$ cat src/rtl/aud_pkg.sv
// aud_pkg: shared types and constants for the audio playback sample engine.
//   aud_mode_e  : playback mode (fast/normal, zero-order hold, linear interp)
//   aud_state_e : sample engine FSM state
//   decode_mode : maps the raw 2-bit mode input onto aud_mode_e
// Optional feature macro: AUD_DSP_LINEAR_EN (linear interpolation mode).
package aud_pkg;

  localparam int AUD_DATA_W  = 16;
  localparam int AUD_DIV_CYC = 20;
  // Interpolation product width; the divider retires one bit per cycle,
  // so this also sets the divide latency.
  localparam int AUD_PROD_W  = AUD_DIV_CYC;

  typedef enum logic [1:0] {
    MODE_FAST   = 2'd0,
    MODE_HOLD   = 2'd1,
    MODE_LINEAR = 2'd2
  } aud_mode_e;

  typedef enum logic [2:0] {
    ST_IDLE    = 3'd0,
    ST_WAIT    = 3'd1,
    ST_FETCH_A = 3'd2,
    ST_FETCH_B = 3'd3,
    ST_DIV     = 3'd4,
    ST_OUT     = 3'd5,
    ST_PAUSED  = 3'd6
  } aud_state_e;

  // Mode 3 plays as fast/normal. Without the linear build, mode 2 is a hold.
  function automatic aud_mode_e decode_mode(input logic [1:0] m);
    aud_mode_e r;
    case (m)
      2'd1:    r = MODE_HOLD;
`ifdef AUD_DSP_LINEAR_EN
      2'd2:    r = MODE_LINEAR;
`else
      2'd2:    r = MODE_HOLD;
`endif
      default: r = MODE_FAST;
    endcase
    return r;
  endfunction

endpackage

$ cat src/rtl/aud_dsp_if.sv
// aud_dsp_if: SRAM read bus and DAC serializer side of the sample engine.
//   o_sram_addr : word address to the SRAM
//   i_sram_data : SRAM read data, valid one cycle after the address
//   i_daclrck   : frame (left/right) clock, synchronous to the bit clock
//   o_dac_data  : signed sample to the serializer
//   o_en        : serializer enable
//   o_done      : one-cycle end-of-data pulse
// master = sample engine, slave = SRAM/serializer side.
interface aud_dsp_if #(
  parameter int ADDR_W = 20,
  parameter int DATA_W = 16
);
  logic        [ADDR_W-1:0] o_sram_addr;
  logic        [DATA_W-1:0] i_sram_data;
  logic                     i_daclrck;
  logic signed [DATA_W-1:0] o_dac_data;
  logic                     o_en;
  logic                     o_done;

  modport master (
    output o_sram_addr, o_dac_data, o_en, o_done,
    input  i_sram_data, i_daclrck
  );

  modport slave (
    input  o_sram_addr, o_dac_data, o_en, o_done,
    output i_sram_data, i_daclrck
  );
endinterface

$ cat src/rtl/aud_div.sv
// aud_div: sequential restoring divider, 20-bit signed dividend by 4-bit
// unsigned divisor, quotient truncated toward zero.
//   i_start    : load operands and begin (ignored while i_clr is high)
//   i_clr      : abandon any divide in progress
//   o_busy     : divide in progress
//   o_done     : high in the final iteration cycle; o_quotient valid then
//   o_quotient : low AUD_DATA_W bits of the signed quotient
// Latency is fixed at AUD_DIV_CYC cycles after the start cycle.
module aud_div
  import aud_pkg::*;
(
  input  logic                         i_clk,
  input  logic                         i_rst_n,
  input  logic                         i_start,
  input  logic                         i_clr,
  input  logic signed [AUD_PROD_W-1:0] i_dividend,
  input  logic        [3:0]            i_divisor,
  output logic                         o_busy,
  output logic                         o_done,
  output logic signed [AUD_DATA_W-1:0] o_quotient
);

  localparam int CNT_W = $clog2(AUD_DIV_CYC + 1);

  logic [AUD_PROD_W-1:0] quo_q, quo_d;
  logic [3:0]            rem_q, rem_d;
  logic [3:0]            dvs_q, dvs_d;
  logic                  neg_q, neg_d;
  logic [CNT_W-1:0]      cnt_q, cnt_d;

  logic [4:0]            trial;
  logic                  fits;
  logic [AUD_PROD_W-1:0] quo_step;
  logic [AUD_PROD_W-1:0] dvd_u;
  logic [AUD_DATA_W-1:0] quo_low;

  // Divide on magnitudes, then reapply the sign: gives truncation toward zero.
  assign dvd_u    = i_dividend;
  assign trial    = {rem_q, quo_q[AUD_PROD_W-1]};
  assign fits     = (trial >= {1'b0, dvs_q});
  assign quo_step = {quo_q[AUD_PROD_W-2:0], fits};
  assign quo_low  = quo_step[AUD_DATA_W-1:0];

  assign o_busy     = (cnt_q != '0);
  // The last iteration is taken combinationally so the result is usable in
  // the same cycle it completes.
  assign o_done     = (cnt_q == CNT_W'(1));
  assign o_quotient = neg_q ? $signed(~quo_low + 1'b1) : $signed(quo_low);

  always_comb begin
    quo_d = quo_q;
    rem_d = rem_q;
    dvs_d = dvs_q;
    neg_d = neg_q;
    cnt_d = cnt_q;
    if (i_clr) begin
      cnt_d = '0;
    end else if (i_start) begin
      quo_d = i_dividend[AUD_PROD_W-1] ? (~dvd_u + 1'b1) : dvd_u;
      rem_d = '0;
      dvs_d = i_divisor;
      neg_d = i_dividend[AUD_PROD_W-1];
      cnt_d = CNT_W'(AUD_DIV_CYC);
    end else if (cnt_q != '0) begin
      quo_d = quo_step;
      // The true remainder is below the divisor, so 4-bit wrap is exact.
      rem_d = fits ? (trial[3:0] - dvs_q) : trial[3:0];
      cnt_d = cnt_q - CNT_W'(1);
    end
  end

  always_ff @(posedge i_clk or negedge i_rst_n) begin
    if (!i_rst_n) begin
      quo_q <= '0;
      rem_q <= '0;
      dvs_q <= '0;
      neg_q <= 1'b0;
      cnt_q <= '0;
    end else begin
      quo_q <= quo_d;
      rem_q <= rem_d;
      dvs_q <= dvs_d;
      neg_q <= neg_d;
      cnt_q <= cnt_d;
    end
  end

endmodule

$ cat src/rtl/aud_dsp.sv
// aud_dsp: playback sample engine ahead of the I2S DAC serializer.
// Reads 16-bit samples from SRAM, applies speed change (fast skip, slow hold,
// slow linear interpolation) and presents one sample per frame.
//   i_clk, i_rst_n   : bit clock, async active-low reset
//   i_start/pause/stop : one-cycle control pulses (stop > pause > start)
//   i_mode, i_speed, i_end_addr : latched on every accepted start/resume
//   bus (aud_dsp_if.master) : SRAM address/data, frame clock, DAC outputs
// Optional feature macro: AUD_DSP_LINEAR_EN compiles in FETCH_B, DIV and
// aud_div; without it mode 2 plays exactly as mode 1.
//
// state    | meaning
// ---------+-------------------------------------------------------------
// IDLE     | stopped; after reset, stop or end of data
// WAIT     | running, waiting for a frame rise (end check happens here)
// FETCH_A  | address s[i] on the SRAM
// FETCH_B  | capture s[i], address s[i+1] (linear only)
// DIV      | interpolation divide; publishes when it completes (linear)
// OUT      | publish s[i] (modes 0/1)
// PAUSED   | position frozen, outputs quiet
module aud_dsp
  import aud_pkg::*;
#(
  parameter int ADDR_W = 20,
  parameter int DATA_W = AUD_DATA_W
) (
  input  logic              i_clk,
  input  logic              i_rst_n,
  input  logic              i_start,
  input  logic              i_pause,
  input  logic              i_stop,
  input  logic [1:0]        i_mode,
  input  logic [2:0]        i_speed,
  input  logic [ADDR_W-1:0] i_end_addr,
  aud_dsp_if.master         bus
);

  aud_state_e               state_q, state_d;
  aud_mode_e                mode_q, mode_d;
  logic        [2:0]        nm1_q, nm1_d;
  logic        [ADDR_W-1:0] end_q, end_d;
  // One spare bit so i + N past the end never wraps.
  logic        [ADDR_W:0]   pos_q, pos_d;
  logic        [2:0]        ph_q, ph_d;
  logic                     lrck_q;
  logic        [ADDR_W-1:0] addr_q, addr_d;
  logic signed [DATA_W-1:0] dac_q, dac_d;
  logic                     en_q, en_d;
  logic                     done_q, done_d;

  logic                     rise;
  logic        [ADDR_W:0]   pos_adv;
  logic        [2:0]        ph_adv;

  assign rise = bus.i_daclrck && !lrck_q;

  assign bus.o_sram_addr = addr_q;
  assign bus.o_dac_data  = dac_q;
  assign bus.o_en        = en_q;
  assign bus.o_done      = done_q;

  // Position after a published sample.
  always_comb begin
    pos_adv = pos_q;
    ph_adv  = ph_q;
    if (mode_q == MODE_FAST) begin
      pos_adv = pos_q + (ADDR_W+1)'(nm1_q) + (ADDR_W+1)'(1);
    end else if (ph_q >= nm1_q) begin
      // >= rather than == in case a resume lowered the speed under k.
      pos_adv = pos_q + (ADDR_W+1)'(1);
      ph_adv  = '0;
    end else begin
      ph_adv = ph_q + 3'd1;
    end
  end

`ifdef AUD_DSP_LINEAR_EN
  logic signed [DATA_W-1:0]     sa_q, sa_d;
  logic                         div_start, div_clr, div_busy, div_done;
  logic signed [AUD_PROD_W-1:0] diff_w, prod_w;
  logic signed [DATA_W-1:0]     div_q;
  logic        [3:0]            n_w;
  logic        [ADDR_W-1:0]     addr_b;

  // s[i+1] arrives straight off the bus in the first DIV cycle.
  assign diff_w = {{(AUD_PROD_W-DATA_W){bus.i_sram_data[DATA_W-1]}}, bus.i_sram_data}
                - {{(AUD_PROD_W-DATA_W){sa_q[DATA_W-1]}}, sa_q};
  assign prod_w = diff_w * $signed({{(AUD_PROD_W-3){1'b0}}, ph_q});
  assign n_w    = {1'b0, nm1_q} + 4'd1;
  // At the last sample the successor is the sample itself.
  assign addr_b = (pos_q[ADDR_W-1:0] == end_q) ? pos_q[ADDR_W-1:0]
                                               : pos_q[ADDR_W-1:0] + ADDR_W'(1);

  aud_div u_div (
    .i_clk      (i_clk),
    .i_rst_n    (i_rst_n),
    .i_start    (div_start),
    .i_clr      (div_clr),
    .i_dividend (prod_w),
    .i_divisor  (n_w),
    .o_busy     (div_busy),
    .o_done     (div_done),
    .o_quotient (div_q)
  );
`endif

  always_comb begin
    state_d = state_q;
    mode_d  = mode_q;
    nm1_d   = nm1_q;
    end_d   = end_q;
    pos_d   = pos_q;
    ph_d    = ph_q;
    addr_d  = addr_q;
    dac_d   = dac_q;
    en_d    = en_q;
    done_d  = 1'b0;
`ifdef AUD_DSP_LINEAR_EN
    sa_d      = sa_q;
    div_start = 1'b0;
    div_clr   = 1'b0;
`endif
    if (i_stop) begin
      state_d = ST_IDLE;
      pos_d   = '0;
      ph_d    = '0;
      addr_d  = '0;
      dac_d   = '0;
      en_d    = 1'b0;
`ifdef AUD_DSP_LINEAR_EN
      div_clr = 1'b1;
`endif
    end else if (i_pause && state_q != ST_IDLE) begin
      state_d = ST_PAUSED;
      dac_d   = '0;
      en_d    = 1'b0;
`ifdef AUD_DSP_LINEAR_EN
      div_clr = 1'b1;
`endif
    end else if (i_start && (state_q == ST_IDLE || state_q == ST_PAUSED)) begin
      state_d = ST_WAIT;
      mode_d  = decode_mode(i_mode);
      nm1_d   = i_speed;
      end_d   = i_end_addr;
      if (state_q == ST_IDLE) begin
        pos_d = '0;
        ph_d  = '0;
      end
    end else begin
      case (state_q)
        ST_WAIT: begin
          if (rise) begin
            // End is taken at the frame after the last sample, so that
            // sample keeps its full frame on the output.
            if (pos_q > {1'b0, end_q}) begin
              state_d = ST_IDLE;
              pos_d   = '0;
              ph_d    = '0;
              dac_d   = '0;
              en_d    = 1'b0;
              done_d  = 1'b1;
            end else begin
              state_d = ST_FETCH_A;
              addr_d  = pos_q[ADDR_W-1:0];
            end
          end
        end
        ST_FETCH_A: begin
          state_d = ST_OUT;
`ifdef AUD_DSP_LINEAR_EN
          if (mode_q == MODE_LINEAR) begin
            state_d = ST_FETCH_B;
            addr_d  = addr_b;
          end
`endif
        end
        ST_OUT: begin
          dac_d   = bus.i_sram_data;
          en_d    = 1'b1;
          pos_d   = pos_adv;
          ph_d    = ph_adv;
          state_d = ST_WAIT;
        end
`ifdef AUD_DSP_LINEAR_EN
        ST_FETCH_B: begin
          sa_d    = bus.i_sram_data;
          state_d = ST_DIV;
        end
        ST_DIV: begin
          if (!div_busy) begin
            div_start = 1'b1;
          end else if (div_done) begin
            dac_d   = sa_q + div_q;
            en_d    = 1'b1;
            pos_d   = pos_adv;
            ph_d    = ph_adv;
            state_d = ST_WAIT;
          end
        end
`endif
        default: ;
      endcase
    end
  end

  always_ff @(posedge i_clk or negedge i_rst_n) begin
    if (!i_rst_n) begin
      state_q <= ST_IDLE;
      mode_q  <= MODE_FAST;
      nm1_q   <= '0;
      end_q   <= '0;
      pos_q   <= '0;
      ph_q    <= '0;
      lrck_q  <= 1'b0;
      addr_q  <= '0;
      dac_q   <= '0;
      en_q    <= 1'b0;
      done_q  <= 1'b0;
    end else begin
      state_q <= state_d;
      mode_q  <= mode_d;
      nm1_q   <= nm1_d;
      end_q   <= end_d;
      pos_q   <= pos_d;
      ph_q    <= ph_d;
      lrck_q  <= bus.i_daclrck;
      addr_q  <= addr_d;
      dac_q   <= dac_d;
      en_q    <= en_d;
      done_q  <= done_d;
    end
  end

`ifdef AUD_DSP_LINEAR_EN
  always_ff @(posedge i_clk or negedge i_rst_n) begin
    if (!i_rst_n) sa_q <= '0;
    else          sa_q <= sa_d;
  end
`endif

endmodule

$ cat src/flat_wrapper.sv
// flat-port wrapper written by rule: the top's interface ports become plain ports
module aud_dsp_flat import aud_pkg::*;
#(
  parameter int ADDR_W = 20,
  parameter int DATA_W = AUD_DATA_W
)
  (i_clk, i_rst_n, i_start, i_pause, i_stop, i_mode, i_speed, i_end_addr, bus_o_sram_addr, bus_o_dac_data, bus_o_en, bus_o_done, bus_i_sram_data, bus_i_daclrck);
  aud_dsp_if #(.ADDR_W(ADDR_W), .DATA_W(DATA_W)) bus_i ();
  input  logic i_clk;
  input  logic i_rst_n;
  input  logic i_start;
  input  logic i_pause;
  input  logic i_stop;
  input  logic [1:0] i_mode;
  input  logic [2:0] i_speed;
  input  logic [ADDR_W-1:0] i_end_addr;
  output wire logic [$bits(bus_i.o_sram_addr)-1:0] bus_o_sram_addr;
  output wire logic [$bits(bus_i.o_dac_data)-1:0] bus_o_dac_data;
  output wire logic [$bits(bus_i.o_en)-1:0] bus_o_en;
  output wire logic [$bits(bus_i.o_done)-1:0] bus_o_done;
  input wire logic [$bits(bus_i.i_sram_data)-1:0] bus_i_sram_data;
  input wire logic [$bits(bus_i.i_daclrck)-1:0] bus_i_daclrck;
  assign bus_o_sram_addr = bus_i.o_sram_addr;
  assign bus_o_dac_data = bus_i.o_dac_data;
  assign bus_o_en = bus_i.o_en;
  assign bus_o_done = bus_i.o_done;
  assign bus_i.i_sram_data = bus_i_sram_data;
  assign bus_i.i_daclrck = bus_i_daclrck;
  aud_dsp #(.ADDR_W(ADDR_W), .DATA_W(DATA_W)) u_core (.i_clk(i_clk), .i_rst_n(i_rst_n), .i_start(i_start), .i_pause(i_pause), .i_stop(i_stop), .i_mode(i_mode), .i_speed(i_speed), .i_end_addr(i_end_addr), .bus(bus_i));
endmodule
$ cat config.mk
export PLATFORM = ihp-sg13g2
export DESIGN_NAME = aud_dsp_flat
export DESIGN_NICKNAME = d
export VERILOG_FILES = /design/src/rtl/aud_pkg.sv /design/src/rtl/aud_dsp_if.sv /design/src/rtl/aud_div.sv /design/src/rtl/aud_dsp.sv /design/src/flat_wrapper.sv
export SDC_FILE = /design/constraint.sdc
export NUM_CORES = 1
export LEC_CHECK = 0
export BUFFER_PORTS_ARGS = -buffer_cell sg13g2_buf_4
export CAP_MARGIN = 10
export CORE_MARGIN = 20
export CORE_UTILIZATION = 62
export CTS_CLUSTER_DIAMETER = 200
export DETAILED_ROUTE_END_ITERATION = 6
export GPL_TIMING_DRIVEN = 0
export PLACE_DENSITY_LB_ADDON = 0.15
export SLEW_MARGIN = 15
export SYNTH_ARGS = -nofsm -noshare
export SYNTH_HDL_FRONTEND = slang
export SYNTH_SLANG_ARGS = --single-unit
$ cat constraint.sdc
create_clock -name i_clk -period 3.49 [get_ports i_clk]
set_input_delay 0.698 -clock i_clk [delete_from_list [all_inputs] [get_ports i_clk]]
set_output_delay 0.698 -clock i_clk [all_outputs]
set_load 0.05 [all_outputs]
[Word level (Yosys, flattened, before mapping)]
Index checks and enable logic that the tools add are counted.
Storage, ports and cells
  register bits after elaboration: 91
  bits of input ports: 47
  output and inout bits: 38
  logic and storage cells: 106
Cells by class
  add/sub/neg operators: 4
  magnitude comparators: 2
  equality and inequality tests: 18
  multiplexer cells: 49
  bitwise gates (word level): 2
  reductions and logical operators: 20
Operators by type and width (count)
  2-to-1 mux 21 bit: 8
  2-to-1 mux 20 bit: 6
  2-to-1 mux 16 bit: 5
  adder 21 x 1 -> 21 bit (second input constant): 2
  case mux 21 bit (2 select lines): 1
  2-to-1 mux 3 bit: 12
  case mux 16 bit (2 select lines): 1
  adder 21 x 3 -> 21 bit: 1
  > comparator 21 x 20 -> 1 bit: 1
  inequality test 4 x 2 -> 1 bit (second input constant): 4
  2-to-1 mux 1 bit: 12
  AND reduction 6 bit: 2
  inequality test 5 x 2 -> 1 bit (second input constant): 2
  case mux 3 bit (3 select lines): 1
  nonzero test 4 bit: 2
  == test 3 bit (second input constant): 2
  inequality test 2 bit (second input constant): 3
  inequality test 3 x 2 -> 1 bit (second input constant): 2
  case mux 3 bit (2 select lines): 1
  nonzero test 6 bit: 1
  AND reduction 5 bit: 1
  inequality test 4 bit (second input constant): 1
  AND reduction 4 bit: 1
  nonzero test 2 bit: 2
  18 further kinds: 21

[Logic depth before layout (Yosys ltp)]
Gate-level depths: netlist (run 1).
  depth after elaboration: 7
  gate-level depth with buffers: 13
  gate-level depth less buffers: 8

[Worst setup path before layout (run 1)]
Ideal clock, no wire load.
  path type: in2reg
  start point: input i_start
  end point: register u_core.pos_q[10]
  library setup time: 0.128 ns
  arrival: 1.620 ns
  required time: 3.362 ns
  slack: 1.742 ns
  stages: 10
  path buffers: 3
  cell sequence: nand2_2 -> mux2_1 -> nor3_1 -> o21ai_1 -> a221oi_1 -> buf_4 -> nand2_2 -> buf_8 -> buf_8 -> o21ai_1
On the way
  cells in the longest elaborated chain, start to end: 4
  elaborated cells between the ends (all ways): 10
  classes of those cells: eq/ne: 4; mux: 3; reduce/logical: 3
RTL lines
  start, declared: line flat_wrapper.sv:11  | input logic i_start;
  logical AND 1 bit (*): line aud_dsp.sv:139  | end else if (i_start && (state_q == ST_IDLE || state_q == ST_PAUSED)) begin
  branches (longest 3 deep; another with AND reduction 6 bit)
  end signal, assigned: line aud_dsp.sv:223  | pos_q <= pos_d;
  end, declared: line aud_dsp.sv:42  | logic [ADDR_W:0] pos_q, pos_d;
Mark *: on every way between the ends. The select of a mux whose other input is x is not followed.
A chain may end at the register's enable or synchronous reset.

[Worst setup path after layout (run 1)]
  start point: register u_core.state_q[2]
  end point: register u_core.pos_q[11]
On the way
  cells in the longest elaborated chain, start to end: 6
  elaborated cells between the ends (all ways): 19
  classes of those cells: eq/ne: 8; mux: 4; reduce/logical: 7
RTL lines
  start, declared: line aud_dsp.sv:37  | aud_state_e state_q, state_d;
  start signal, assigned: line aud_dsp.sv:219  | state_q <= state_d;
  branches (longest 6 deep; another with AND reduction 6 bit)
Several ways; the timed one is not identified. The select of a mux whose other input is x is not followed.

==> results.json, run 1 <==
{
  "syn_inst": 589,
  "cap_violations": 0,
  "yosysSeqAreaShare": 0.459,
  "avgRoutedWirePerCell_um": 29.2,
  "cp-start-kind": "register",
  "row_count": 32,
  "layout_min_cycle_time_ns": 2.35,
  "grt_max_degree": 17,
  "fmax_mhz": 426,
  "dpl_worst_slack_ns": 1.09,
  "synth-xor-area-share": 0.0212,
  "vias": 5034,
  "cp.required_ns": 3.70,
  "io_pins": 85,
  "nWellTaps": 0,
  "first_iter_violations": 376,
  "cts.sinks": 90,
  "drt-total-wl_um": 21600,
  "grt_pass1_vias": 4927,
  "intPower_mw": 2.32,
  "initial_core_util": 0.641,
  "hold_viol_final": 0,
  "p_sw_frac": 0.240,
  "skew_ns": 0.00748,
  "viasPerCell": 6.78,
  "max_slew.worst_pin.slew_ns": 0.336,
  "final_area_um2": 11600,
  "root_buffer": "buf_4",
  "setup_tns_ns": 0,
  "cp-end-kind": "register",
  "relSlewSlack": 0.866,
  "p_leak_nw": 298,
  "yosysUniqueCellTypes": 37,
  "syn_to_final_growth_pct": 20.5,
  "portBuffers": 83,
  "synthTopCellsByCount": "90 x dfrbpq_1, 80 x o21ai_1, 46 x nand2b_1, 30 x nand2_1",
  "drc": 0,
  "yosysWarnings": 1,
  "synth_most_common_cell": "dfrbpq_1",
  "antenna_cells": 0,
  "hold_buffers": 0,
  "fp.dieArea_um2": 27000,
  "clockBufferDepth": 2,
  "status": "finished with violations",
  "combPwrFrac": 0.235,
  "cts_buffers": 17,
  "wl_metal2_um": 11000,
  "ant_nets": 0,
  "hold_class": "reg2reg",
  "synth_area_leaders": "dfrbpq_1 46%, o21ai_1 7.6%, mux2_1 4.5%, nand2b_1 4.3%, a21o_1 3.3%",
  "syn-cell-area_um2": 9600,
  "gp_congestion": 0.494,
  "cts_tree": "built",
  "slew_violations": 0,
  "drive_gt1_frac": 0.198,
  "place_area_um2": 11100,
  "synth_flop_cell": "dfrbpq_1",
  "antenna_found_initial": 0,
  "holdWs_ns": 0.299,
  "chipWidth_um": 164,
  "cellPowerDensity_nw_per_um2": 264,
  "fp.dieH_um": 164,
  "fill_cells": 638,
  "postSynthAreaPerCell_um2": 16.3,
  "grt_first_pass_wirelength_um": 33500,
  "synth_top_area_share": 0.459,
  "h-tree-depth": 4,
  "synth_compound_area_frac": 0.165,
  "setup_viol": 0,
  "switchingPower_mw": 0.735,
  "power.share.sequential": 0.563,
  "finalPower_mw": 3.06,
  "grt_setup_unrepaired": "no",
  "first_pass_iters": 5,
  "synth_seq_cells": 90,
  "dp_hpwl_um": 17200,
  "nets": 785,
  "critPathKind": "reg2reg",
  "core_um2": 15000,
  "fanout_violations": 1,
  "synth_mux_area_frac": 0.0453,
  "syn-num-nets": 636,
  "clockPowerShare": 0.202,
  "grt.total_usage": 0.110,
  "cts_setup_buffers": 0,
  "fin_crit_sh": 0.673,
  "insertion_delay_ns": 0.34,
  "clk_pin_slew_ns": 0.04,
  "yosys.area.top_type": "dfrbpq_1",
  "postCtsResizedCells": 0,
  "wl_metal3_um": 9060,
  "wl_metal4_um": 1550,
  "fin_ws_ns": 1.14,
  "synth-simple-area-share": 0.233,
  "violations": "fanout limit",
  "cp.arrival_ns": 2.56,
  "ir_drop_uv": 5030,
  "gr-total-overflow": 0,
  "cp_max_fo": 8,
  "synth_comb_area_leader": "simple AND/OR/NAND/NOR gates"
}
[cell families (layout without fill, tap and decap cells)]
kind of cell | after synthesis | after routing
buf+inv | 69 | 222
simple gates | 237 | 237
flops | 90 | 90
xor+xnor | 14 | 14
mux | 24 | 24
compound gates | 155 | 155
[final cells by class]
cell class	count	area [um^2]	area share
plain buffers	48	615	0.0531
flip-flops and latches	90	4410	0.381
clock buffers	17	392	0.0339
clock inverters	6	32.7	0.00282
repair buffers	130	1550	0.134
multi-input cells	430	4460	0.385
inverters	21	120	0.0103
[stage by stage]
step | cells | utilization
floorplan | 589 | -
global placement | 672 | 0.722
detailed placement | 719 | 0.744
CTS | 742 | 0.773
global route | 742 | 0.773
finish | 742 | 0.773
[power by group through the flow]
| stage | logic, mW | registers, mW | clock network (mW) |
|---|---|---|---|
| 6_report | 0.720 | 1.72 | 0.617 |
| 5_1_grt | 0.772 | 1.74 | 0.660 |
| 4_1_cts | 0.710 | 1.72 | 0.624 |
| 3_5_place_dp | 0.705 | 1.74 | 0 |
| 3_3_place_gp | 0.641 | 1.73 | 0 |
| 2_1_floorplan | 0.475 | 1.74 | 0 |
[layer usage]
| metal | GRT usage | up-vias | part of all wire |
|---|---|---|---|
| Metal5 | 0 | - | 0.00088 |
| Metal4 | 0.00665 | 4 | 0.072 |
| Metal3 | 0.161 | 255 | 0.42 |
| Metal2 | 0.286 | 2345 | 0.51 |
| Metal1 | - | 2430 | - |
[sequential cells by signal (all words and copies together) (netlist names)]
register                flops
u_core.lrck_q               1
u_core.pos_q               21
u_core.bus.o_dac_data      16
u_core.ph_q                 3
u_core.bus.o_en             1
u_core.end_q               20
u_core.bus.o_sram_addr     20
u_core.mode_q               1
u_core.nm1_q                3
u_core.bus.o_done           1
u_core.state_q              3
[final timing paths]
path / endpoint / cells after the start / slack [ns] / start
setup / recovery: u_core.pos_q[11] / 16 / 1.14 / u_core.state_q[2]
hold / removal: u_core.bus.o_sram_addr[17] / 2 / 0.30 / u_core.bus.o_sram_addr[17]
setup reg to reg: u_core.pos_q[11] / 16 / 1.14 / u_core.state_q[2]
hold reg to reg: u_core.bus.o_sram_addr[17] / 2 / 0.30 / u_core.bus.o_sram_addr[17]
max in group asynchronous: u_core.end_q[19] / 4 / 2.19 / i_rst_n
min in group asynchronous: u_core.pos_q[9] / 3 / 0.90 / i_rst_n
[critical path, stage by stage (launching register included)]
cell and delay [ns]:
dfrbpq_1 0.17, buf_4 0.09, buf_1 0.19, inv_4 0.06, or2_1 0.12, buf_4 0.11
nor2_2 0.18, o21ai_1 0.14, nor2_1 0.21, a221oi_1 0.08, buf_4 0.11, nand2_2 0.05
buf_8 0.07, buf_1 0.21, buf_8 0.14, buf_1 0.19, o21ai_1 0.12
[cells in the final DEF (no fill, tap or decap), types with 2 or more instances in the layout]
master,netlist,final
xnor2_1,4,4
nor2_1,23,23
buf_8,9,25
a21oi_1,21,21
nor2b_1,18,18
nor4_1,4,4
nand3b_1,20,20
buf_1,15,62
nand2_1,30,30
buf_2,10,10
nand2b_1,46,46
nand2_2,3,3
dfrbpq_1,90,90
nor4_2,2,2
nand4_1,9,9
nand3_1,25,25
mux2_1,24,24
inv_1,20,26
a221oi_1,8,8
buf_4,14,98
a21o_1,25,25
or2_1,11,11
nand2b_2,2,2
and3_1,3,3
a22oi_1,20,20
nor3_1,13,13
or3_1,3,3
xor2_1,10,10
o21ai_1,80,80
nor3_2,2,2
and2_1,19,19
(Power assumes the default switching activity.)
==> run 2, diff against run 1 <==
Settings changed: CORE_UTILIZATION 62 to 52.
Clock period 3.49 ns to 2.08 ns, I/O delays scaled along.
==> run 2 against run 1 <==
The flow still finishes with violations (fanout limit). Hold slack lost 0.13 ns. Sequential share of layout area shrank 0.17 points. Fmax grew 19%. Utilization shrank 12 points. Global-route usage shrank 1.4 points. Combinational power grew 67%. Critical path type unchanged. Non-clock buffer count grew 2. Critical path depth is the same.
==> results.json, run 2 (synthesized netlist as in run 1, its figures left out) <==
{
  "insertion_delay_ns": 0.34,
  "clk_pin_slew_ns": 0.04,
  "hold_viol_final": 0,
  "cellPowerDensity_nw_per_um2": 443,
  "cts_buffers": 17,
  "first_iter_violations": 329,
  "worst-path-stages": 16,
  "ant_nets": 0,
  "cap_violations": 0,
  "power.share.sequential": 0.562,
  "r2r_cells": 16,
  "initial_core_util": 0.536,
  "portBuffers": 83,
  "fp.dieArea_um2": 30900,
  "drc": 0,
  "holdWs_ns": 0.173,
  "cp_cell_sequence": "buf_4, buf_2, inv_4, buf_8, nand2_2, mux2_1, nor2_1, nand2b_1, a221oi_1, buf_4, nand2_2, buf_8, buf_2, buf_8, buf_2, o21ai_1",
  "antenna_found_initial": 0,
  "dp.cells": 718,
  "cp-end-kind": "register",
  "first_pass_iters": 5,
  "fin_crit_sh": 0.948,
  "cp_max_fo": 8,
  "cts_tree": "built",
  "layout_common_cells": "99 x buf_4, 90 x dfrbpq_1, 80 x o21ai_1",
  "regMostFlops": "u_core.pos_q",
  "grt_max_degree": 17,
  "io_pins": 85,
  "grt_first_pass_wirelength_um": 33900,
  "cp-start-kind": "register",
  "dpl_worst_slack_ns": -0.239,
  "crit_buf_inv": 9,
  "grt_pass1_vias": 4907,
  "antenna_cells": 0,
  "slew_violations": 0,
  "final_area_um2": 11600,
  "combPwrFrac": 0.234,
  "fin_cells": 744,
  "syn_to_final_growth_pct": 21.1,
  "largest_reg_flops": 21,
  "layout_min_cycle_time_ns": 1.97,
  "cp_top_family": "buffers and inverters",
  "viasPerCell": 6.51,
  "h-tree-depth": 4,
  "setup_tns_ns": 0,
  "layout_commonest_cell": "buf_4",
  "intPower_mw": 3.91,
  "switchingPower_mw": 1.24,
  "violations": "fanout limit",
  "drive_gt1_frac": 0.211,
  "clockPowerShare": 0.204,
  "nWellTaps": 0,
  "p_leak_nw": 479,
  "fanout_violations": 1,
  "gp_congestion": 0.507,
  "fp.dieH_um": 176,
  "dp_hpwl_um": 16900,
  "skew_ns": 0.00934,
  "cp.arrival_ns": 2.18,
  "gr-total-overflow": 0,
  "hold_path_depth": 1,
  "relSlewSlack": 0.829,
  "clockBufferDepth": 2,
  "avgRoutedWirePerCell_um": 29.0,
  "drt-total-wl_um": 21600,
  "finalPower_mw": 5.15,
  "critPathKind": "reg2reg",
  "crit_path_top_delay_cell": "dfrbpq_1",
  "place_area_um2": 11100,
  "crit_path_max_incr_delay_ns": 0.17,
  "setup_viol": 0,
  "root_buffer": "buf_4",
  "final_util": 0.649,
  "nets": 787,
  "fin_ws_ns": 0.108,
  "wl_metal4_um": 1070,
  "p_sw_frac": 0.240,
  "fmax_mhz": 507,
  "wl_metal2_um": 11100,
  "ir_drop_uv": 5410,
  "chipWidth_um": 176,
  "vias": 4843,
  "max_slew.worst_pin.slew_ns": 0.430,
  "row_count": 35,
  "cp.required_ns": 2.29,
  "hold_class": "in2reg",
  "cts.sinks": 90,
  "status": "finished with violations",
  "core_um2": 17900,
  "wl_metal3_um": 9370,
  "grt.total_usage": 0.0958
}
==> run 2: changes by cell type in the layout (fill, tap and decap cells not counted), sizes merged <==
cell | previous run | this run
buf | 195 | 197
==> run 2: routing by layer <==
layer | share of wire | vias to the layer above | GRT usage
Metal5 | 0.0012 | - | 0
Metal4 | 0.049 | 2 | 0.00367
Metal3 | 0.43 | 178 | 0.147
Metal2 | 0.52 | 2230 | 0.244
Metal1 | - | 2433 | -
==> run 2: worst paths after layout <==
| kind | from | endpoint | slack, ns |
|---|---|---|---|
| max in group asynchronous | i_rst_n | u_core.pos_q[15] | 1.19 |
| setup reg to reg | u_core.state_q[2] | u_core.pos_q[12] | 0.11 |
| setup / recovery | u_core.state_q[2] | u_core.pos_q[12] | 0.11 |
| min in group asynchronous | i_rst_n | u_core.end_q[12] | 0.46 |
| hold / removal | bus_i_daclrck | u_core.lrck_q | 0.17 |
| hold reg to reg | u_core.bus.o_sram_addr[9] | u_core.bus.o_sram_addr[9] | 0.30 |
==> run 2: area by class of cell <==
class	instances	area, um^2
buffer	48	615
clock buffer	17	392
clock inverter	6	32.7
fill	880	6280
inverter	21	122
multi-input combinational	430	4480
sequential	90	4410
timing repair buffer	132	1570
==> run 2: power by group through the flow <==
stage | sequential, mW | clock [mW] | combinational (mW)
2_1_floorplan | 2.91 | 0 | 0.796
3_5_place_dp | 2.92 | 0 | 1.17
4_1_cts | 2.90 | 1.07 | 1.18
6_report | 2.89 | 1.05 | 1.20
5_1_grt | 2.92 | 1.13 | 1.30
3_3_place_gp | 2.91 | 0 | 1.08
==> run 2: what timing repair did <==
item	in CTS	in global routing
endpoints found under the hold margin	0	0
setup buffers	1	2
hold buffers	0	0
gates resized for setup	2	7
endpoints found under the setup margin	10	23
pin swaps	1	0
==> run 3, diff against run 2 <==
Settings changed: CORE_UTILIZATION 52 to 53, CTS_BUF_LIST set to sg13g2_buf_4 sg13g2_buf_8.
==> run 3 against run 2 <==
Flip-flop and latch count stayed put. Via count is 0.68% lower. Clock power hardly changed. Count of clock-buffer cells in the layout stayed put. Wire length is 0.87% lower. Final area hardly changed. Sequential power hardly changed. The flow still finishes with violations (fanout limit). First-iteration DRC count is 6.7% lower. Worst setup slack worse by 0.039 ns. Register-to-register slack worse by 0.04 ns. Total power is 0.10% higher.
==> results.json, run 3 (synthesized netlist as in run 1, its figures left out) <==
{
  "status": "finished with violations",
  "violations": "fanout limit",
  "grt_first_pass_wirelength_um": 33800,
  "setup_viol": 0,
  "cts_buffers": 17,
  "syn_to_final_growth_pct": 21.1,
  "layout_common_cells": "101 x buf_4, 90 x dfrbpq_1, 80 x o21ai_1",
  "portBuffers": 83,
  "hold_viol_final": 0,
  "ir_drop_uv": 4060,
  "hold_class": "in2reg",
  "cp.arrival_ns": 2.21,
  "clockBufferDepth": 2,
  "grt_max_degree": 17,
  "slew_violations": 0,
  "fmax_mhz": 497,
  "io_pins": 85,
  "cp_max_fo": 8,
  "chipWidth_um": 175,
  "drive_gt1_frac": 0.210,
  "cts.sinks": 90,
  "h-tree-depth": 4,
  "fanout_violations": 1,
  "critPathKind": "reg2reg",
  "multi_input_area_um2": 4470,
  "p_leak_nw": 433,
  "cp.required_ns": 2.28,
  "first_iter_violations": 307,
  "fin_crit_sh": 0.967,
  "max_slew.worst_pin.slew_ns": 0.348,
  "core_um2": 17300,
  "gp_congestion": 0.501,
  "hold_buffers": 0,
  "skew_ns": 0.00517,
  "gr-total-overflow": 0,
  "viasPerCell": 6.47,
  "vias": 4810,
  "clk_pin_slew_ns": 0.04,
  "antenna_cells": 0,
  "grt_pass1_vias": 4916,
  "ant_nets": 0,
  "cap_violations": 0,
  "cp-end-kind": "register",
  "insertion_delay_ns": 0.34,
  "drt-total-wl_um": 21400,
  "antenna_found_initial": 0,
  "area.sequential_um2": 4410,
  "row_count": 34,
  "setup_tns_ns": 0,
  "first_pass_iters": 4,
  "root_buffer": "buf_4",
  "fp.dieH_um": 175,
  "initial_core_util": 0.556,
  "layout_min_cycle_time_ns": 2.01,
  "relSlewSlack": 0.861,
  "nWellTaps": 0,
  "avgRoutedWirePerCell_um": 28.7,
  "cts_tree": "built",
  "grt.total_usage": 0.0960,
  "nets": 787,
  "cellPowerDensity_nw_per_um2": 443,
  "finalPower_mw": 5.15,
  "largest_reg_flops": 21,
  "dp_hpwl_um": 16900,
  "layout_commonest_cell": "buf_4",
  "final_util": 0.673,
  "fill_cells": 857,
  "drc": 0,
  "fp.dieArea_um2": 30500,
  "regMostFlops": "u_core.pos_q",
  "cp-start-kind": "register"
}
## run 3: final cells by class
| class | count | share of cell area |
|---|---|---|
| Multi-Input combinational cell | 430 | 0.384 |
| Clock buffer | 17 | 0.0337 |
| Sequential cell | 90 | 0.379 |
| Inverter | 21 | 0.0103 |
| Timing Repair Buffer | 132 | 0.137 |
| Buffer | 48 | 0.0529 |
| Clock inverter | 6 | 0.00281 |
## run 3: critical path, stage by stage, from the launching register on
cell	delay (ns)
dfrbpq_1	0.18
buf_4	0.08
buf_2	0.13
inv_4	0.04
buf_8	0.07
buf_4	0.11
nand2_2	0.06
mux2_1	0.17
nor3_1	0.10
o21ai_1	0.08
a221oi_1	0.17
buf_4	0.13
buf_2	0.10
buf_4	0.11
buf_2	0.13
nand4_1	0.14
o21ai_1	0.07
## run 3: layer usage
metal	track usage	vias to the layer above	routed length, um
Metal2	0.249	2197	10900
Metal5	0	-	15
Metal1	-	2430	-
Metal4	0.000295	2	1200
Metal3	0.146	181	9280
## run 3: final timing paths
kind / slack (ns) / from / end / depth (start not counted)
setup / recovery: 0.07 / u_core.state_q[2] / u_core.pos_q[8] / 16
hold / removal: 0.17 / bus_i_daclrck / u_core.lrck_q / 1
setup reg to reg: 0.07 / u_core.state_q[2] / u_core.pos_q[8] / 16
hold reg to reg: 0.30 / u_core.bus.o_sram_addr[5] / u_core.bus.o_sram_addr[5] / 2
max in group asynchronous: 1.08 / i_rst_n / u_core.bus.o_sram_addr[6] / 4
min in group asynchronous: 0.43 / i_rst_n / u_core.pos_q[9] / 2
## run 3: power by group
group	internal, mW	total, mW	switching [mW]
Combinational	0.598	1.21	0.613
Clock	0.589	1.04	0.455
Sequential	2.73	2.90	0.169
## run 3: timing repair
item / in CTS / in global routing
endpoints found under the setup margin: 15 / 16
hold endpoints to repair: 0 / 0
gates cloned: 0 / 0
gates resized for setup: 5 / 6
setup buffers: 1 / 1
## run 3: through the flow
stage               hold WS (ns)  setup WS [ns]  cell area [um^2]  std cells
finish                     0.172         0.0696             11600        744
CTS                        0.157        0.00656             11600        743
detailed placement         0.289         -0.250             11100        719
global route               0.138       -0.00754             11600        744
floorplan                  0.299          0.614              9600        589
global placement           0.290          0.422             10800        672
